Note: the PDK is modified. The flow below ran on IHP SG13G2 with a modified .lib file, in which the cells' delays, pin capacitances and power were randomly rescaled. The results are therefore not those of the original IHP SG13G2. The other PDK files (.lef, .gds, wire RC) are unchanged.

==> src/rtl/zero_count_normalizer_if.sv <==
// Stream bundle for the zero-count normaliser:
// input word with mode, result with count/shift/zero flag.
interface zero_count_normalizer_if #(
  parameter int Width      = 24,
  parameter int CountWidth = $clog2(Width + 1)
) ();
  logic                  valid_i;
  logic                  ready_o;
  logic [Width-1:0]      data_i;
  logic                  mode_i;
  logic                  valid_o;
  logic                  ready_i;
  logic [CountWidth-1:0] count_o;
  logic [Width-1:0]      shifted_o;
  logic                  zero_o;
  logic                  mode_o;

  modport master (
    output valid_i, data_i, mode_i, ready_i,
    input  ready_o, valid_o, count_o,
    input  shifted_o, zero_o, mode_o
  );

  modport slave (
    input  valid_i, data_i, mode_i, ready_i,
    output ready_o, valid_o, count_o,
    output shifted_o, zero_o, mode_o
  );
endinterface

==> src/rtl/zero_count_normalizer.sv <==
// Two-stage leading/trailing zero counter with normalising shift
// and valid/ready backpressure on both stages.
module zero_count_normalizer #(
  parameter int Width      = 24,
  parameter int CountWidth = $clog2(Width + 1)
) (
  input  logic clk,
  input  logic reset,
  zero_count_normalizer_if.slave bus
);

  logic                  s1_valid_q, s1_valid_d;
  logic [Width-1:0]      s1_data_q, s1_data_d;
  logic                  s1_mode_q, s1_mode_d;
  logic                  s2_valid_q, s2_valid_d;
  logic [CountWidth-1:0] count_q, count_d;
  logic [Width-1:0]      shifted_q, shifted_d;
  logic                  zero_q, zero_d;
  logic                  mode_q, mode_d;

  logic                  s1_adv;
  logic                  s2_adv;
  logic [CountWidth-1:0] cnt;
  logic [Width-1:0]      shf;

  // An all-zero word falls through both loops and keeps cnt = Width.
  always_comb begin
    cnt = CountWidth'(Width);
    shf = '0;
    unique case (1'b1)
      s1_mode_q: begin
        for (int i = 0; i < Width; i++)
          if (s1_data_q[i]) cnt = CountWidth'(Width - 1 - i);
        shf = s1_data_q << cnt;
      end
      !s1_mode_q: begin
        for (int i = Width - 1; i >= 0; i--)
          if (s1_data_q[i]) cnt = CountWidth'(i);
        shf = s1_data_q >> cnt;
      end
    endcase
  end

  always_comb begin
    s2_adv     = ~s2_valid_q | bus.ready_i;
    s1_adv     = ~s1_valid_q | s2_adv;
    s1_valid_d = s1_valid_q;
    s1_data_d  = s1_data_q;
    s1_mode_d  = s1_mode_q;
    s2_valid_d = s2_valid_q;
    count_d    = count_q;
    shifted_d  = shifted_q;
    zero_d     = zero_q;
    mode_d     = mode_q;
    if (s1_adv) begin
      s1_valid_d = bus.valid_i;
      if (bus.valid_i) begin
        s1_data_d = bus.data_i;
        s1_mode_d = bus.mode_i;
      end
    end
    if (s2_adv) begin
      s2_valid_d = s1_valid_q;
      if (s1_valid_q) begin
        count_d   = cnt;
        shifted_d = shf;
        zero_d    = ~|s1_data_q;
        mode_d    = s1_mode_q;
      end
    end
  end

  always_ff @(posedge clk) begin
    if (reset) begin
      s1_valid_q <= 1'b0;
      s1_data_q  <= '0;
      s1_mode_q  <= 1'b0;
      s2_valid_q <= 1'b0;
      count_q    <= '0;
      shifted_q  <= '0;
      zero_q     <= 1'b0;
      mode_q     <= 1'b0;
    end else begin
      s1_valid_q <= s1_valid_d;
      s1_data_q  <= s1_data_d;
      s1_mode_q  <= s1_mode_d;
      s2_valid_q <= s2_valid_d;
      count_q    <= count_d;
      shifted_q  <= shifted_d;
      zero_q     <= zero_d;
      mode_q     <= mode_d;
    end
  end

  assign bus.ready_o   = s1_adv;
  assign bus.valid_o   = s2_valid_q;
  assign bus.count_o   = count_q;
  assign bus.shifted_o = shifted_q;
  assign bus.zero_o    = zero_q;
  assign bus.mode_o    = mode_q;

endmodule

==> src/flat_wrapper.sv <==
// flat-port wrapper written by rule: the top's interface ports become plain ports
module zero_count_normalizer_flat 
#(
  parameter int Width      = 24,
  parameter int CountWidth = $clog2(Width + 1)
)
  (clk, reset, bus_valid_i, bus_data_i, bus_mode_i, bus_ready_i, bus_ready_o, bus_valid_o, bus_count_o, bus_shifted_o, bus_zero_o, bus_mode_o);
  zero_count_normalizer_if #(.Width(Width), .CountWidth(CountWidth)) bus_i ();
  input  logic clk;
  input  logic reset;
  input wire logic [$bits(bus_i.valid_i)-1:0] bus_valid_i;
  input wire logic [$bits(bus_i.data_i)-1:0] bus_data_i;
  input wire logic [$bits(bus_i.mode_i)-1:0] bus_mode_i;
  input wire logic [$bits(bus_i.ready_i)-1:0] bus_ready_i;
  output wire logic [$bits(bus_i.ready_o)-1:0] bus_ready_o;
  output wire logic [$bits(bus_i.valid_o)-1:0] bus_valid_o;
  output wire logic [$bits(bus_i.count_o)-1:0] bus_count_o;
  output wire logic [$bits(bus_i.shifted_o)-1:0] bus_shifted_o;
  output wire logic [$bits(bus_i.zero_o)-1:0] bus_zero_o;
  output wire logic [$bits(bus_i.mode_o)-1:0] bus_mode_o;
  assign bus_i.valid_i = bus_valid_i;
  assign bus_i.data_i = bus_data_i;
  assign bus_i.mode_i = bus_mode_i;
  assign bus_i.ready_i = bus_ready_i;
  assign bus_ready_o = bus_i.ready_o;
  assign bus_valid_o = bus_i.valid_o;
  assign bus_count_o = bus_i.count_o;
  assign bus_shifted_o = bus_i.shifted_o;
  assign bus_zero_o = bus_i.zero_o;
  assign bus_mode_o = bus_i.mode_o;
  zero_count_normalizer #(.Width(Width), .CountWidth(CountWidth)) u_core (.clk(clk), .reset(reset), .bus(bus_i));
endmodule
==> config.mk <==
export PLATFORM = ihp-sg13g2
export DESIGN_NAME = zero_count_normalizer_flat
export DESIGN_NICKNAME = d
export VERILOG_FILES = /design/src/rtl/zero_count_normalizer_if.sv /design/src/rtl/zero_count_normalizer.sv /design/src/flat_wrapper.sv
export SDC_FILE = /design/constraint.sdc
export NUM_CORES = 1
export LEC_CHECK = 0
export BUFFER_PORTS_ARGS = -buffer_cell sg13g2_buf_4
export CAP_MARGIN = 20
export CORE_MARGIN = 30
export CORE_UTILIZATION = 35
export CTS_BUF_LIST = sg13g2_buf_8
export DETAILED_ROUTE_END_ITERATION = 10
export GPL_TIMING_DRIVEN = 0
export LIB_FILES = /design/modified/sg13g2_stdcell_typ_1p20V_25C.lib
export PLACE_DENSITY = 0.56
export SLEW_MARGIN = 15
export SYNTH_ARGS = -nofsm -noshare
export SYNTH_HDL_FRONTEND = slang
export SYNTH_SLANG_ARGS = --single-unit
==> constraint.sdc <==
create_clock -name clk -period 3.65 [get_ports clk]
set_input_delay 0.365 -clock clk [delete_from_list [all_inputs] [get_ports clk]]
set_output_delay 0.365 -clock clk [all_outputs]
set_load 0.01 [all_outputs]
==> ihp-sg13g2_excerpts/config.mk <==
# Excerpt of ihp-sg13g2/config.mk
# The design's config.mk overrides what is set with ?=.
export DONT_USE_CELLS += \
sg13g2_lgcp_1 \
sg13g2_sighold \
sg13g2_slgcp_1 \
sg13g2_dfrbp_2
export IO_PLACER_V ?= Metal2
export IO_PLACER_H ?= Metal3
export MIN_ROUTING_LAYER    ?= Metal2
export MAX_ROUTING_LAYER    ?= Metal5
==> ihp-sg13g2_excerpts/tech.lef <==
# Excerpt of ihp-sg13g2/lef/sg13g2_tech.lef
LAYER Metal1
  TYPE ROUTING ;
  DIRECTION HORIZONTAL ;
  PITCH 0.42 ;
  WIDTH 0.16 ;
END Metal1
LAYER Metal2
  TYPE ROUTING ;
  DIRECTION VERTICAL ;
  PITCH 0.48 ;
  WIDTH 0.20 ;
END Metal2
LAYER Metal3
  TYPE ROUTING ;
  DIRECTION HORIZONTAL ;
  PITCH 0.42 ;
  WIDTH 0.20 ;
END Metal3
LAYER Metal4
  TYPE ROUTING ;
  DIRECTION VERTICAL ;
  PITCH 0.48 ;
  WIDTH 0.20 ;
END Metal4
LAYER Metal5
  TYPE ROUTING ;
  DIRECTION HORIZONTAL ;
  PITCH 0.42 ;
  WIDTH 0.20 ;
END Metal5
# Excerpt of ihp-sg13g2/lef/sg13g2_stdcell.lef
SITE CoreSite
  CLASS CORE ;
  SIZE 0.48 BY 3.78 ;
END CoreSite
==> ihp-sg13g2_excerpts/setRC.tcl <==
# Excerpt of ihp-sg13g2/setRC.tcl
# kohm/um and pF/um, for estimates until the routed wires are extracted.
set_layer_rc -layer Metal2 -resistance 2.53519E-03 -capacitance 1.69121E-04
set_layer_rc -layer Metal3 -resistance 1.54329E-03 -capacitance 1.82832E-04
set_layer_rc -layer Metal4 -resistance 6.31424E-04 -capacitance 1.66454E-04
set_layer_rc -layer Metal5 -resistance 6.84051E-04 -capacitance 8.57431E-05
set_wire_rc -signal -resistance 2.07259E-03 -capacitance 1.73072E-04
set_wire_rc -clock -resistance 2.48603E-03 -capacitance 1.44812E-04
==> ihp-sg13g2_excerpts/modified/cells.lib <==
/* Modified .lib (not the original IHP SG13G2 values) */
/* An excerpt, not the whole library; the values are the modified ones that the flow read. Cells:
   for some kinds of gate, the type with the most total area after synthesis of the first run. It
   also covers part of the worst setup path after layout of the first run. Delay tables are given
   for some arcs of that path, cut to the rows and columns near its slews and loads. Of an arc's
   conditions, only those that set its delay on the path are kept. Further tables are examples, with
   their first few index points only. Everything else is left out. */
/* /design/modified/sg13g2_stdcell_typ_1p20V_25C.lib (modified) */
library (sg13g2_stdcell_typ_1p20V_25C) {
  delay_model : table_lookup;
  capacitive_load_unit (1,pf);
  leakage_power_unit : "1pW";
  time_unit : "1ns";
  voltage_unit : "1V";
  nom_voltage : 1.2;
  power_lut_template (POWER_7x7ds1) {
    variable_1 : input_transition_time;
    variable_2 : total_output_net_capacitance;
  }
  lu_table_template (TIMING_DELAY_7x7ds1) {
    variable_1 : input_net_transition;
    variable_2 : total_output_net_capacitance;
  }
  power_lut_template (passive_POWER_7x1ds1) {
    variable_1 : input_transition_time;
  }
  cell (sg13g2_a21oi_1) {
    area : 9.072;
    cell_leakage_power : 161.413;
    pin (Y) {
      direction : "output";
      function : "!((A1*A2)+B1)";
      internal_power () {
        related_pin : "B1";
        rise_power (POWER_7x7ds1) {
          index_1 ("0.0186, 0.0966");
          index_2 ("0.001, 0.0234");
          values ( \
            "0.00255754, 0.00306783", \
            "0.00248975, 0.00278401" \
          );
        }
      }
    }
    pin (A1) {
      direction : "input";
      capacitance : 0.0036167;
    }
    pin (A2) {
      direction : "input";
      capacitance : 0.00365939;
    }
    pin (B1) {
      direction : "input";
      capacitance : 0.00345395;
    }
  }
  cell (sg13g2_a221oi_1) {
    area : 14.5152;
    pin (Y) {
      direction : "output";
      function : "!((A1*A2)+(B1*B2)+C1)";
      timing () {
        related_pin : "A1";
        timing_sense : negative_unate;
        timing_type : combinational;
        when : "(A2 * !B1 * !B2 * !C1)";
        cell_fall (TIMING_DELAY_7x7ds1) {
          index_1 ("0.0966, 0.174, 0.3294");
          index_2 ("0.001, 0.0234, 0.039");
          values ( \
            "0.0830592, 0.183847, 0.246269", \
            "0.106133, 0.22042, 0.285213", \
            "0.139948, 0.279797, 0.353884" \
          );
        }
      }
    }
    pin (A1) {
      direction : "input";
      capacitance : 0.00355986;
    }
    pin (A2) {
      direction : "input";
      capacitance : 0.00360296;
    }
    pin (B1) {
      direction : "input";
      capacitance : 0.00350944;
    }
    pin (B2) {
      direction : "input";
      capacitance : 0.00362471;
    }
    pin (C1) {
      direction : "input";
      capacitance : 0.00342708;
    }
  }
  cell (sg13g2_and2_1) {
    area : 9.072;
    cell_leakage_power : 357.786;
    pin (X) {
      direction : "output";
      function : "(A*B)";
      timing () {
        related_pin : "A";
        timing_sense : positive_unate;
        timing_type : combinational;
        cell_rise (TIMING_DELAY_7x7ds1) {
          index_1 ("0.174, 0.3294");
          index_2 ("0.001, 0.0234");
          values ( \
            "0.104062, 0.16547", \
            "0.130035, 0.193981" \
          );
        }
      }
    }
    pin (A) {
      direction : "input";
      capacitance : 0.00256799;
    }
    pin (B) {
      direction : "input";
      capacitance : 0.00256148;
    }
  }
  cell (sg13g2_buf_4) {
    area : 14.5152;
    cell_leakage_power : 910.856;
    pin (X) {
      direction : "output";
      function : "A";
    }
    pin (A) {
      direction : "input";
      capacitance : 0.00370215;
    }
  }
  cell (sg13g2_buf_8) {
    area : 23.5872;
    pin (X) {
      direction : "output";
      function : "A";
      timing () {
        related_pin : "A";
        timing_sense : positive_unate;
        timing_type : combinational;
        cell_rise (TIMING_DELAY_7x7ds1) {
          index_1 ("0.0186, 0.0966, 0.174, 0.3294, 0.6408");
          index_2 ("0.001, 0.1872, 0.312");
          values ( \
            "0.0597813, 0.137721, 0.184658", \
            "0.100236, 0.179434, 0.226212", \
            "0.126555, 0.207854, 0.254532", \
            "0.164613, 0.250687, 0.296987", \
            "0.217086, 0.313385, 0.358933" \
          );
        }
      }
    }
    pin (A) {
      direction : "input";
      capacitance : 0.00856578;
    }
  }
  cell (sg13g2_dfrbpq_1) {
    area : 48.9888;
    cell_leakage_power : 1133.35;
    pin (Q) {
      direction : "output";
      function : "IQ";
      timing () {
        related_pin : "CLK";
        timing_sense : non_unate;
        timing_type : rising_edge;
        cell_rise (TIMING_DELAY_7x7ds1) {
          index_1 ("0.0186, 0.0966");
          index_2 ("0.001, 0.0234");
          values ( \
            "0.246973, 0.350058", \
            "0.306335, 0.410329" \
          );
        }
      }
    }
    pin (CLK) {
      direction : "input";
      capacitance : 0.00315744;
      internal_power () {
        rise_power (passive_POWER_7x1ds1) {
          index_1 ("0.0186, 0.0966");
          values ( \
            "0.0174539, 0.0168436" \
          );
        }
      }
    }
    pin (D) {
      direction : "input";
      capacitance : 0.00161837;
    }
    pin (RESET_B) {
      direction : "input";
      capacitance : 0.00579879;
    }
    ff (IQ,IQN) {
      clear : "RESET_B'";
      clocked_on : "CLK";
      next_state : "D";
    }
  }
  cell (sg13g2_inv_1) {
    area : 5.4432;
    cell_leakage_power : 129.787;
    pin (Y) {
      direction : "output";
      function : "!(A)";
      timing () {
        related_pin : "A";
        timing_sense : negative_unate;
        timing_type : combinational;
        cell_rise (TIMING_DELAY_7x7ds1) {
          index_1 ("0.0186, 0.0966");
          index_2 ("0.001, 0.0234");
          values ( \
            "0.0170687, 0.0704644", \
            "0.0330617, 0.105725" \
          );
        }
      }
    }
    pin (A) {
      direction : "input";
      capacitance : 0.00341227;
    }
  }
  cell (sg13g2_mux2_1) {
    area : 18.144;
    cell_leakage_power : 349.801;
    pin (X) {
      direction : "output";
      function : "(!S*A0)+(S*A1)";
      internal_power () {
        related_pin : "S";
        rise_power (POWER_7x7ds1) {
          index_1 ("0.0186, 0.0966");
          index_2 ("0.001, 0.0234, 0.039");
          values ( \
            "0.0141598, 0.0147535, 0.0147964", \
            "0.0140173, 0.0145809, 0.014672" \
          );
        }
      }
    }
    pin (A0) {
      direction : "input";
      capacitance : 0.0030308;
    }
    pin (A1) {
      direction : "input";
      capacitance : 0.00314422;
    }
    pin (S) {
      direction : "input";
      capacitance : 0.00550484;
    }
  }
  cell (sg13g2_mux4_1) {
    area : 38.1024;
    pin (X) {
      direction : "output";
      function : "(A0*(!S0*!S1))+(A1*(S0*!S1))+(A2*(!S0*S1))+(A3*(S0*S1))";
      timing () {
        related_pin : "S1";
        timing_sense : negative_unate;
        timing_type : combinational;
        when : "(A1 * !A3 * S0)";
        cell_fall (TIMING_DELAY_7x7ds1) {
          index_1 ("0.174, 0.3294, 0.6408");
          index_2 ("0.001, 0.0234");
          values ( \
            "0.144045, 0.212818", \
            "0.17024, 0.23907", \
            "0.207721, 0.276426" \
          );
        }
      }
    }
    pin (A0) {
      direction : "input";
      capacitance : 0.00303282;
    }
    pin (A1) {
      direction : "input";
      capacitance : 0.00300812;
    }
    pin (A2) {
      direction : "input";
      capacitance : 0.00303134;
    }
    pin (A3) {
      direction : "input";
      capacitance : 0.00309866;
    }
    pin (S0) {
      direction : "input";
      capacitance : 0.00899117;
    }
    pin (S1) {
      direction : "input";
      capacitance : 0.00546967;
    }
  }
  cell (sg13g2_nand2_1) {
    area : 7.2576;
    cell_leakage_power : 197.427;
    pin (Y) {
      direction : "output";
      function : "!(A*B)";
      timing () {
        related_pin : "A";
        timing_sense : negative_unate;
        timing_type : combinational;
        cell_rise (TIMING_DELAY_7x7ds1) {
          index_1 ("0.0186, 0.0966");
          index_2 ("0.001, 0.0234, 0.039");
          values ( \
            "0.0272616, 0.104232, 0.156115", \
            "0.0524467, 0.155416, 0.209149" \
          );
        }
      }
    }
    pin (A) {
      direction : "input";
      capacitance : 0.00222217;
    }
    pin (B) {
      direction : "input";
      capacitance : 0.00229315;
    }
  }
  cell (sg13g2_nor2_1) {
    area : 7.2576;
    cell_leakage_power : 137.653;
    pin (Y) {
      direction : "output";
      function : "!(A+B)";
    }
    pin (A) {
      direction : "input";
      capacitance : 0.00307109;
    }
    pin (B) {
      direction : "input";
      capacitance : 0.00294825;
    }
  }
  cell (sg13g2_nor4_2) {
    area : 21.7728;
    pin (Y) {
      direction : "output";
      function : "!(A+B+C+D)";
      timing () {
        related_pin : "B";
        timing_sense : negative_unate;
        timing_type : combinational;
        cell_rise (TIMING_DELAY_7x7ds1) {
          index_1 ("0.0186, 0.0966");
          index_2 ("0.001, 0.0468, 0.078");
          values ( \
            "0.104274, 0.373585, 0.554409", \
            "0.129137, 0.39975, 0.580935" \
          );
        }
      }
    }
    pin (A) {
      direction : "input";
      capacitance : 0.00581647;
    }
    pin (B) {
      direction : "input";
      capacitance : 0.00577433;
    }
    pin (C) {
      direction : "input";
      capacitance : 0.00572878;
    }
    pin (D) {
      direction : "input";
      capacitance : 0.00558931;
    }
  }
  cell (sg13g2_o21ai_1) {
    area : 9.072;
    cell_leakage_power : 355.858;
    pin (Y) {
      direction : "output";
      function : "!((A1+A2)*B1)";
      timing () {
        related_pin : "A1";
        timing_sense : negative_unate;
        timing_type : combinational;
        cell_rise (TIMING_DELAY_7x7ds1) {
          index_1 ("0.0186, 0.0966");
          index_2 ("0.0234, 0.039");
          values ( \
            "0.234808, 0.347533", \
            "0.268834, 0.381856" \
          );
        }
      }
    }
    pin (A1) {
      direction : "input";
      capacitance : 0.00293325;
    }
    pin (A2) {
      direction : "input";
      capacitance : 0.00290632;
    }
    pin (B1) {
      direction : "input";
      capacitance : 0.00279238;
    }
  }
  cell (sg13g2_or2_1) {
    area : 9.072;
    cell_leakage_power : 164.3;
    pin (X) {
      direction : "output";
      function : "(A+B)";
      timing () {
        related_pin : "B";
        timing_sense : positive_unate;
        timing_type : combinational;
        cell_rise (TIMING_DELAY_7x7ds1) {
          index_1 ("0.174, 0.3294");
          index_2 ("0.001, 0.0234");
          values ( \
            "0.146598, 0.237943", \
            "0.186894, 0.282958" \
          );
        }
      }
    }
    pin (A) {
      direction : "input";
      capacitance : 0.00261688;
    }
    pin (B) {
      direction : "input";
      capacitance : 0.00243495;
    }
  }
  cell (sg13g2_tiehi) {
    area : 7.2576;
    cell_leakage_power : 106.842;
    pin (L_HI) {
      direction : "output";
      function : "1";
    }
  }
}
Results with the modified .lib:
---- The excerpt's cells in the synthesized netlist of the first run ----
instances and area
  cell type         number  area (µm²)
  dfrbpq_1          58      2841.4
  mux2_1            46      834.6
  a21oi_1           89      807.4
  mux4_1            20      762.0
  nand2_1           87      631.4
  a221oi_1          39      566.1
  o21ai_1           58      526.2
  buf_4             27      391.9
  buf_8             16      377.4
  nor2_1            49      355.6
  and2_1            24      217.7
  or2_1             17      154.2
  nor4_2            7       152.4
  inv_1             25      136.1
  tiehi             1       7.3
  other types (25)  245     2577.2
  all cells         808     11339.0

---- Cell delays on the worst setup path of the routed design of the first run ----
Extracted parasitics: loads include the wires, and delays are computed at the effective capacitance, not at the whole load.
launch
  kind .................................... register to register
  clock arrival at the launching flip-flop .. 0.2501 ns
arc by arc
  cell type  arc       transitions   wire delay to the input (ns)  slew at the input (ns)  fanout  output load (pF)  arc delay (ns)
  dfrbpq_1   CLK to Q  rise to rise  0.0000                        0.0304                  3       0.0150            0.3201
  buf_4      A to X    rise to rise  0.0002                        0.1091                  3       0.0210            0.1432
  buf_1      A to X    rise to rise  0.0000                        0.0432                  8       0.0472            0.2051
  or2_1      B to X    rise to rise  0.0006                        0.2107                  3       0.0179            0.2259
  a21oi_1    B1 to Y   rise to fall  0.0002                        0.1129                  1       0.0045            0.0563
  o21ai_1    A1 to Y   fall to rise  0.0000                        0.0601                  4       0.0264            0.2745
  and2_1     A to X    rise to rise  0.0005                        0.2989                  1       0.0101            0.1507
  buf_8      A to X    rise to rise  0.0001                        0.0518                  2       0.0127            0.0819
  buf_1      A to X    rise to rise  0.0000                        0.0229                  8       0.0726            0.2716
  buf_8      A to X    rise to rise  0.0006                        0.3196                  3       0.0288            0.1748
  buf_1      A to X    rise to rise  0.0002                        0.0436                  8       0.0688            0.2696
  buf_8      A to X    rise to rise  0.0011                        0.3033                  3       0.0284            0.1706
  buf_1      A to X    rise to rise  0.0002                        0.0427                  8       0.0572            0.2349
  mux4_1     S1 to X   rise to fall  0.0012                        0.2538                  1       0.0125            0.1928
  nor4_2     B to Y    fall to rise  0.0002                        0.0628                  1       0.0154            0.2029
  a221oi_1   A1 to Y   rise to fall  0.0005                        0.1819                  1       0.0037            0.1216
end of the path
  arrival time ............................ 3.3522 ns
  required time ........................... 3.6875 ns
  slack ................................... 0.3354 ns

Results with the modified .lib:
==> results.py, run 1 <==
metrics = {
    "status": {
        "status": "finished with violations",
        "violations": "max-fanout violations",
    },
    "power": {
        "intPower_w": 0.00273,
        "clockPowerShare_pct": 23.5,
        "leakage_nw": 2300,
        "peakVddDrop_mv": 3.70,
        "netSwitchingPower_w": 0.000793,
        "seq_power_share_pct": 41.1,
        "p_sw_share_pct": 22.5,
        "cellPowerDensity_nw_per_um2": 259,
        "share_comb_of_total_power_pct": 35.4,
    },
    "yosys": {
        "synth.top_cell.area_share_pct": 25.1,
        "ys_seq_area_share_pct": 25.1,
        "ys.flop_type": "dfrbpq_1",
        "yosys-top-cells-area": "dfrbpq_1 (25%), mux2_1 (7.4%), a21oi_1 (7.1%), mux4_1 (6.7%), nand2_1 (5.6%)",
        "ys_ff_latch": 58,
        "synthCells": 808,
        "synth_warnings": 1,
        "yosysTopAreaCell": "dfrbpq_1",
        "syn_area_sq_um": 11300,
        "avgSynthCellArea_sq_um": 14.0,
        "synth_cell_type_count": 40,
    },
    "place": {
        "dp_cells": 1000,
        "routabilityCongestion": 0.525,
        "dp_hpwl_um": 30400,
        "port_buffers": 60,
    },
    "die": {
        "core_area_sq_um": 31900,
        "fp-row-count": 47,
        "pin_count": 62,
        "design.die.area_sq_um": 57600,
        "fp.dieH_um": 240,
        "taps": 0,
        "initial_core_util_pct": 35.6,
        "die_x_um": 240,
    },
    "routing": {
        "wl_per_cell_um": 36.8,
        "first_iter_violations": 618,
        "dr_total_vias": 7271,
        "drc_errors": 0,
        "ant_nets": 0,
        "routed_wl_um": 37700,
        "avgViaCountPerCell": 7.11,
        "drt-pass1-iter-count": 5,
    },
    "finish": {
        "fin_nets": 1048,
        "area_delta_synth_final_pct": 20.0,
        "stdcell_count": 1023,
        "diodes": 0,
        "layout-drive-gt1-share_pct": 17.0,
        "final_util_pct": 42.6,
    },
    "timing": {
        "setup_viol": 0,
        "rsz0062_at_grt": "no",
        "min_period_ns": 3.31,
        "relSlewSlack_pct": 82.6,
        "slew_violations": 0,
        "fin_crit_sh_pct": 90.8,
        "drv_fanout": 1,
        "worst_slew_pin_slew_ns": 0.436,
        "hold_viol": 0,
        "fmax_mhz": 302,
        "finClkSkew_ns": 0.0148,
        "finalSetupTns_ns": 0,
    },
    "cts": {
        "post-cts-setup-buffer-count": 0,
        "cts_buffer_depth": 2,
        "cts_hold_buffers": 0,
        "clkTransAtPathRegs_ns": 0.03,
        "numCtsBuffers": 17,
        "insertion_delay_ns": 0.26,
        "ctsHtreeMaxLevel": 4,
        "clockRootBuffer": "buf_8",
        "cts_sinks": 58,
        "cts_tree": "done",
        "ctsResizeCount": 0,
    },
    "global_routing": {
        "antenna_found_initial": 0,
        "grt_start_max_net_pins": 17,
        "grt_overflow_total": 0,
        "grt_pass1_wl_um": 55000,
        "gr-usage-all-layers_pct": 8.63,
        "grt_pass1_vias": 7224,
    },
    "worst_setup_path": {
        "worstPathMaxFanout": 8,
        "cp-start-kind": "flip-flop",
        "cpMaxStageDelayCell": "dfrbpq_1",
        "crit_chain": "buf_4, buf_1, or2_1, a21oi_1, o21ai_1, and2_1, buf_8, buf_1, buf_8, buf_1, buf_8, buf_1, mux4_1, nor4_2, a221oi_1",
        "max_stage_delay_ns": 0.32,
        "cp.arrival_ns": 3.35,
        "critPathKind": "flip-flop to flip-flop",
        "worstSetupEndpointType": "flip-flop",
        "r2r_cells": 15,
        "crit_path_frequent_cell": "buf_1",
        "required_ns": 3.69,
    },
    "worst_hold_path": {
        "whs_path_depth": 3,
        "min_path_type": "primary input to flip-flop",
    },
    "job": {
        "cap_violations": 0,
    },
}
[cells in the mapped netlist, types with 6 or more instances]
library cell  number
dfrbpq_1          58
nand2b_1          11
mux2_1            46
buf_1             40
o21ai_1           58
nand2_1           87
nand2_2            7
mux4_1            20
buf_4             27
or2_1             17
inv_1             25
nor4_1            13
and2_1            24
or4_1              6
a22oi_1           27
nor4_2             7
a21o_1            17
nand3_1           27
nor2_1            49
buf_2             18
nor3_1            18
a221oi_1          39
nand4_1           18
a21oi_2            6
a21oi_1           89
buf_8             16
nor2b_1            9
[final cells by class]
cell class / count / area (sq um)
Buffer: 102 / 1270
Clock buffer: 17 / 401
Clock inverter: 6 / 32.7
Fill cell: 2044 / 18300
Inverter: 26 / 143
Multi-Input combinational cell: 621 / 7080
Sequential cell: 58 / 2840
Tie cell: 58 / 421
Timing Repair Buffer: 135 / 1420
[through the flow]
step	cell area, sq um	setup WS (ns)	hold WS (ns)	power [W]
detailed placement	13200	0.403	0.433	0.00269
floorplan	11800	1.72	0.408	0.00235
global placement	12600	1.33	0.434	0.00262
global route	13600	0.176	0.271	0.00363
CTS	13600	0.397	0.276	0.00351
finish	13600	0.335	0.302	0.00353
[cell families after synthesis]
logic type | Yosys count | synth area share, %
AND/OR/NAND/NOR | 313 | 25.4
multiplexers | 70 | 14.8
buffers and inverters | 128 | 12.4
flip-flops | 58 | 25.1
other | 1 | 0.0640
AO/OA/AOI/OAI | 238 | 22.3
[power by group through the flow]
stage / logic [W] / registers (W) / clock network [W]
4_1_cts: 0.00123 / 0.00145 / 0.000839
3_3_place_gp: 0.00116 / 0.00146 / 0
5_1_grt: 0.00131 / 0.00145 / 0.000868
2_1_floorplan: 0.000881 / 0.00147 / 0
3_5_place_dp: 0.00122 / 0.00146 / 0
6_report: 0.00125 / 0.00145 / 0.000827
[final timing paths]
check / slack [ns] / end / startpoint
setup / recovery: 0.34 / u_core.bus.shifted_o[3] / u_core.s1_data_q[19]
setup reg to reg: 0.34 / u_core.bus.shifted_o[3] / u_core.s1_data_q[19]
hold / removal: 0.30 / u_core.s1_valid_q / bus_valid_i
hold reg to reg: 0.44 / u_core.bus.count_o[4] / u_core.bus.count_o[4]
[registers in the layout (all words and copies together), names as in the netlist]
signal	cells
u_core.bus.mode_o	1
u_core.bus.zero_o	1
u_core.s1_mode_q	1
u_core.bus.count_o	5
u_core.bus.shifted_o	24
u_core.s1_data_q	24
u_core.s1_valid_q	1
u_core.bus.valid_o	1
[layout by cell type (no fill, tap or decap), types with 7 or more instances in the layout]
cell type / netlist / layout
buf_8: 16 / 33
buf_4: 27 / 87
nor2b_1: 9 / 9
nand2_2: 7 / 7
and2_1: 24 / 24
nor4_2: 7 / 7
mux2_1: 46 / 46
o21ai_1: 58 / 58
a221oi_1: 39 / 39
inv_1: 25 / 31
buf_1: 40 / 115
buf_2: 18 / 18
mux4_1: 20 / 20
nand2_1: 87 / 87
tiehi: 1 / 58
nor3_1: 18 / 18
nand3_1: 27 / 27
or2_1: 17 / 17
nor4_1: 13 / 13
nand2b_1: 11 / 11
dfrbpq_1: 58 / 58
a22oi_1: 27 / 27
nor2_1: 49 / 49
nand4_1: 18 / 18
a21o_1: 17 / 17
a21oi_1: 89 / 89
[critical path: cells and delay by family, from the launching register on]
kind / cells / cell delay [ns]
compound gates: 3 / 0.45
buf+inv: 8 / 1.54
flops: 1 / 0.32
simple gates: 3 / 0.58
mux: 1 / 0.19
[metal layers]
| layer | GRT usage (%) | vias up | wire length, um | share of wire [%] |
|---|---|---|---|---|
| Metal3 | 14.6 | 375 | 17700 | 47 |
| Metal5 | 0.0299 | - | 130 | 0.35 |
| Metal4 | 0.375 | 10 | 2860 | 7.6 |
| Metal2 | 20.1 | 3518 | 17000 | 45 |
| Metal1 | - | 3368 | - | - |
Note: power is estimated with default switching activity, not from simulation.
==> inputs of run 2 (changes only) <==
--- a/config.mk
+++ b/config.mk
@@ -8,4 +8,5 @@
 export BUFFER_PORTS_ARGS = -buffer_cell sg13g2_buf_4
 export CAP_MARGIN = 20
+export CORE_ASPECT_RATIO = 1.75
 export CORE_MARGIN = 30
 export CORE_UTILIZATION = 35
==> constraint.sdc (replaced) <==
create_clock -name clk -period 3.65 [get_ports clk]
set_input_delay 0.365 -clock clk [delete_from_list [all_inputs] [get_ports clk]]
set_output_delay 0.365 -clock clk [all_outputs]
set_load 0.1 [all_outputs]
Results with the modified .lib:
==> run 2 against run 1 <==
Compared with the run above: clock skew down 0.0069 ns; highest routed layer unchanged; flip-flop and latch count unchanged; largest cell class unchanged; non-clock buffer count unchanged; combinational power up 6%; the run still ends with max-fanout violations unresolved; critical path depth unchanged.
==> results.py, run 2 (synthesized netlist as in run 1, its figures left out) <==
metrics = {
    "routing": {
        "ant_nets": 0,
        "avgViaCountPerCell": 7.15,
        "drc_errors": 0,
        "wl_metal2_um": 17500,
        "wl_per_cell_um": 37.2,
        "dr_total_vias": 7318,
        "drt-pass1-iter-count": 5,
        "wl_metal3_um": 13600,
        "routed_wl_um": 38000,
        "dr_wl_metal4_um": 6840,
        "first_iter_violations": 673,
    },
    "timing": {
        "setup_viol": 0,
        "worst_slew_pin_slew_ns": 0.513,
        "fin_crit_sh_pct": 93.7,
        "min_period_ns": 3.42,
        "slew_violations": 0,
        "fmax_mhz": 292,
        "hold_ws_ns": 0.306,
        "drv_fanout": 1,
        "hold_viol": 0,
        "finClkSkew_ns": 0.00788,
        "relSlewSlack_pct": 79.5,
        "finalSetupTns_ns": 0,
        "rsz0062_at_grt": "no",
    },
    "job": {
        "cap_violations": 0,
    },
    "global_routing": {
        "grt_pass1_vias": 7105,
        "grt_overflow_total": 0,
        "grt_pass1_wl_um": 54500,
        "antenna_found_initial": 0,
        "grt_start_max_net_pins": 17,
        "gr-usage-all-layers_pct": 8.65,
    },
    "die": {
        "design.die.area_sq_um": 58400,
        "core_area_sq_um": 31700,
        "fp.dieH_um": 298,
        "fp-row-count": 62,
        "taps": 0,
        "die_x_um": 196,
        "pin_count": 62,
        "initial_core_util_pct": 35.7,
    },
    "worst_setup_path": {
        "r2r_cells": 15,
        "timing.rr.start": "u_core.s1_data_q[19]",
        "cp.arrival_ns": 3.49,
        "max_stage_delay_ns": 0.32,
        "worstPathMaxFanout": 8,
        "rrSetupSlack_ns": 0.23,
        "critPathKind": "flip-flop to flip-flop",
        "crit_path_frequent_cell": "buf_1",
        "required_ns": 3.72,
        "crit_start": "u_core.s1_data_q[19]",
        "cpMaxStageDelayCell": "dfrbpq_1",
        "crit_chain": "buf_4, buf_1, or2_1, a21oi_1, o21ai_1, and2_1, buf_8, buf_1, buf_8, buf_1, buf_8, buf_1, a21o_1, nand4_1, a21o_1",
        "cp-start-kind": "flip-flop",
        "worstSetupEndpointType": "flip-flop",
        "worstReg2RegEnd": "u_core.bus.shifted_o[2]",
    },
    "place": {
        "dp_cells": 1000,
        "routabilityCongestion": 0.540,
        "port_buffers": 60,
        "place_area_sq_um": 13200,
        "dp_hpwl_um": 32000,
    },
    "status": {
        "violations": "max-fanout violations",
        "status": "finished with violations",
    },
    "cts": {
        "cts_hold_buffers": 0,
        "post-cts-setup-buffer-count": 0,
        "numCtsBuffers": 17,
        "ctsHtreeMaxLevel": 4,
        "cts_buffer_depth": 2,
        "ctsResizeCount": 0,
        "insertion_delay_ns": 0.26,
        "cts_tree": "done",
        "clockRootBuffer": "buf_8",
        "cts_sinks": 58,
        "clkTransAtPathRegs_ns": 0.04,
    },
    "finish": {
        "multi_input_area_sq_um": 7080,
        "mostFrequentLayoutCell": "buf_1",
        "n_fill_cell": 2087,
        "stdcell_count": 1023,
        "diodes": 0,
        "final_cell_mix": "buf_1 (115), a21oi_1 (89), buf_4 (87), nand2_1 (87)",
        "layout-drive-gt1-share_pct": 17.0,
        "area_delta_synth_final_pct": 20.0,
        "seq_area_sq_um": 2840,
        "final_area_sq_um": 13600,
        "fin_nets": 1048,
    },
    "power": {
        "cellPowerDensity_nw_per_um2": 264,
        "leakage_nw": 2260,
        "power.total_w": 0.00360,
        "peakVddDrop_mv": 4.61,
    },
    "worst_hold_path": {
        "hp-start": "bus_valid_i",
        "holdPathEnd": "u_core.s1_valid_q",
        "whs_path_depth": 3,
        "min_path_type": "primary input to flip-flop",
    },
}
-- run 2: cell counts in the layout (fill, tap and decap cells not counted) --
Identical to the previous run, type by type.
-- run 2: layout make-up --
type                            instances  share of cell area, %
Inverter                               26                   1.05
Clock inverter                          6                  0.240
Timing Repair Buffer                  135                   10.4
Multi-Input combinational cell        621                   52.0
Buffer                                102                   9.32
Clock buffer                           17                   2.95
Sequential cell                        58                   20.9
Tie cell                               58                   3.09
-- run 2: layer usage --
layer   vias to the layer above  track usage [%]  part of all wire [%]
Metal5                        -                0                  0.19
Metal4                       15             3.66                    18
Metal3                      514             10.8                    36
Metal2                     3417             21.8                    46
Metal1                     3372                -                     -
-- run 2: worst max-delay path by stage --
stage	cells past startpoint	to	slack, ns
finish	15	u_core.bus.shifted_o[2]	0.23
floorplan	8	u_core.s1_data_q[10]	1.42
detailed placement	15	u_core.bus.shifted_o[2]	0.24
global placement	11	u_core.bus.shifted_o[2]	1.26
global route	15	u_core.bus.shifted_o[2]	0.05
CTS	15	u_core.bus.shifted_o[2]	0.23
-- run 2: where the power goes --
group	internal [W]	switching, W
Combinational	0.000709	0.000623
Clock	0.000588	0.000224
Sequential	0.00144	0.0000132
Total	0.00273	0.000860
-- run 2: critical path, delay by kind of cell, from the launching register on --
kind            cells  cell delay, ns
flops               1            0.32
simple gates        3            0.70
compound gates      4            0.67
buf+inv             8            1.53
-- run 2: metrics by stage --
| stage | setup WS (ns) | utilization, % |
|---|---|---|
| 4_1_cts | 0.228 | 42.9 |
| 2_1_floorplan | 1.42 | - |
| 6_report | 0.229 | 42.9 |
| 3_5_place_dp | 0.244 | 41.5 |
| 3_3_place_gp | 1.26 | 39.8 |
| 5_1_grt | 0.0534 | 42.9 |
==> inputs of run 3 (changes only) <==
- CELL_PAD_IN_SITES_DETAIL_PLACEMENT: default -> 2
- CELL_PAD_IN_SITES_GLOBAL_PLACEMENT: default -> 2
- PLACE_DENSITY: 0.56 -> 0.79
- SETUP_SLACK_MARGIN: default -> 0.4
Results with the modified .lib:
==> run 3 against run 2 <==
Compared with the run above: design area up 0.24%; critical path type unchanged; register-to-register slack better by 0.31 ns; via count up 1.6%; non-clock buffer count up 2; first-iteration DRC count down 1.6%; clock power up 2%; combinational power about the same; the flow still finishes with violations (max-fanout violations); cell count up 0.20%; largest power group unchanged; total power up 1.3%; clock skew up 0.00055 ns; core utilization up 0.10 points; largest cell class unchanged.
==> results.py, run 3 (synthesized netlist as in run 1, its figures left out) <==
metrics = {
    "status": {
        "status": "finished with violations",
        "violations": "max-fanout violations",
    },
    "worst_setup_path": {
        "crit_chain": "buf_4, buf_1, nor4_1, and2_1, a21o_2, buf_8, buf_1, buf_4, buf_1, or3_1, a21o_1, nand3_1, a21oi_1",
        "max_stage_delay_ns": 0.47,
        "worstReg2RegEnd": "u_core.bus.shifted_o[14]",
        "cp_top_family": "simple AND/OR/NAND/NOR gates",
        "cpMaxStageDelayCell": "nor4_1",
        "timing.rr.start": "u_core.s1_data_q[8]",
        "cp_num_buf_inv": 6,
        "cp-start-kind": "flip-flop",
        "critPathKind": "flip-flop to flip-flop",
        "rrSetupSlack_ns": 0.54,
        "critical_path_depth": 13,
        "crit_path_frequent_cell": "buf_1",
        "cp.arrival_ns": 3.16,
        "r2r_cells": 13,
        "worstPathMaxFanout": 8,
        "worstSetupEndpointType": "flip-flop",
        "required_ns": 3.70,
    },
    "power": {
        "cellPowerDensity_nw_per_um2": 267,
        "netSwitchingPower_w": 0.000903,
        "peakVddDrop_mv": 6.77,
        "share_comb_of_total_power_pct": 37.4,
        "intPower_w": 0.00274,
        "clockPowerShare_pct": 22.8,
        "p_sw_share_pct": 24.8,
        "seq_power_share_pct": 39.8,
        "leakage_nw": 2220,
    },
    "cts": {
        "ctsHtreeMaxLevel": 4,
        "insertion_delay_ns": 0.26,
        "clockRootBuffer": "buf_8",
        "cts_buffer_depth": 2,
        "cts_sinks": 58,
        "clkTransAtPathRegs_ns": 0.04,
        "cts_tree": "done",
        "numCtsBuffers": 17,
    },
    "routing": {
        "drc_errors": 0,
        "first_iter_violations": 662,
        "wl_metal2_um": 21200,
        "wl_per_cell_um": 41.2,
        "drt-pass1-iter-count": 4,
        "dr_total_vias": 7434,
        "dr_wl_metal4_um": 5860,
        "wl_metal3_um": 15100,
        "routed_wl_um": 42200,
        "avgViaCountPerCell": 7.25,
        "ant_nets": 0,
    },
    "die": {
        "taps": 0,
        "fp-row-count": 62,
        "initial_core_util_pct": 35.7,
        "design.die.area_sq_um": 58400,
        "fp.dieH_um": 298,
        "core_area_sq_um": 31700,
        "die_x_um": 196,
        "pin_count": 62,
    },
    "global_routing": {
        "grt_pass1_wl_um": 60900,
        "grt_pass1_vias": 7386,
        "grt_overflow_total": 0,
        "antenna_found_initial": 0,
        "grt_start_max_net_pins": 17,
        "gr-usage-all-layers_pct": 9.68,
    },
    "timing": {
        "fmax_mhz": 321,
        "worst_slew_pin_slew_ns": 0.535,
        "hold_viol": 0,
        "drv_fanout": 1,
        "relSlewSlack_pct": 78.7,
        "finalSetupTns_ns": 0,
        "finClkSkew_ns": 0.00842,
        "hold_ws_ns": 0.309,
        "setup_viol": 0,
        "slew_violations": 0,
        "rsz0062_at_grt": "yes",
        "setup_ws_ns": 0.536,
        "fin_crit_sh_pct": 85.3,
        "min_period_ns": 3.11,
    },
    "worst_hold_path": {
        "holdPathEnd": "u_core.s1_data_q[12]",
        "min_path_type": "primary input to flip-flop",
        "hp-start": "bus_data_i[12]",
        "whs_path_depth": 3,
    },
    "finish": {
        "area_delta_synth_final_pct": 20.2,
        "layout-drive-gt1-share_pct": 17.5,
        "diodes": 0,
        "final_cell_mix": "buf_1 (113), a21oi_1 (89), buf_4 (87), nand2_1 (87)",
        "fin_nets": 1050,
        "mostFrequentLayoutCell": "buf_1",
    },
    "place": {
        "dp_slack_ns": 0.291,
        "routabilityCongestion": 0.509,
        "dp_hpwl_um": 35400,
        "port_buffers": 60,
    },
    "job": {
        "cap_violations": 0,
    },
}
## run 3: worst max path at each step
stage | end | slack, ns | start
3_3_place_gp | u_core.bus.shifted_o[2] | 1.25 | u_core.s1_data_q[18]
4_1_cts | u_core.bus.shifted_o[1] | 0.45 | u_core.s1_data_q[3]
2_1_floorplan | u_core.s1_data_q[10] | 1.42 | u_core.bus.valid_o
5_1_grt | u_core.bus.shifted_o[14] | 0.39 | u_core.s1_data_q[8]
6_report | u_core.bus.shifted_o[14] | 0.54 | u_core.s1_data_q[8]
3_5_place_dp | u_core.bus.shifted_o[2] | 0.29 | u_core.s1_data_q[19]
## run 3: area by class of cell
| cell class | instances | area (sq um) |
|---|---|---|
| Clock buffer | 17 | 401 |
| Clock inverter | 6 | 32.7 |
| Tie cell | 58 | 421 |
| Fill cell | 2232 | 18100 |
| Buffer | 102 | 1270 |
| Timing Repair Buffer | 137 | 1440 |
| Inverter | 26 | 143 |
| Sequential cell | 58 | 2840 |
| Multi-Input combinational cell | 621 | 7090 |
## run 3: worst min-delay path, cell delays in order
cell and delay (ns):
buf_4 0.06, nand2_1 0.04, a21oi_1 0.05
## run 3: repair_timing
action	in CTS	in global routing
gates resized for setup	1	4
setup buffers	1	1
setup endpoints to repair	4	9
hold buffers	0	0
pin swaps	0	1
## run 3: power groups by stage
stage,clock (W),combinational [W],sequential [W]
5_1_grt,0.000879,0.00143,0.00145
4_1_cts,0.000846,0.00135,0.00145
3_5_place_dp,0,0.00134,0.00146
3_3_place_gp,0,0.00126,0.00146
2_1_floorplan,0,0.000882,0.00154
6_report,0.000830,0.00136,0.00145
## run 3: per-layer routing
metal / global-route usage, % / part of all wire (%)
Metal5: 0 / 0.18
Metal3: 11.9 / 36
Metal4: 2.57 / 14
Metal2: 26.1 / 50
## run 3: metrics by stage
| stage | area [sq um] | cells | util (%) | power (W) |
|---|---|---|---|---|
| 6_report | 13600 | 1025 | 43.0 | 0.00364 |
| 5_1_grt | 13600 | 1025 | 43.0 | 0.00376 |
| 4_1_cts | 13600 | 1024 | 42.9 | 0.00364 |
| 3_5_place_dp | 13200 | 1000 | 41.5 | 0.00280 |
| 3_3_place_gp | 12600 | 925 | 39.8 | 0.00273 |
| 2_1_floorplan | 11800 | 865 | - | 0.00243 |
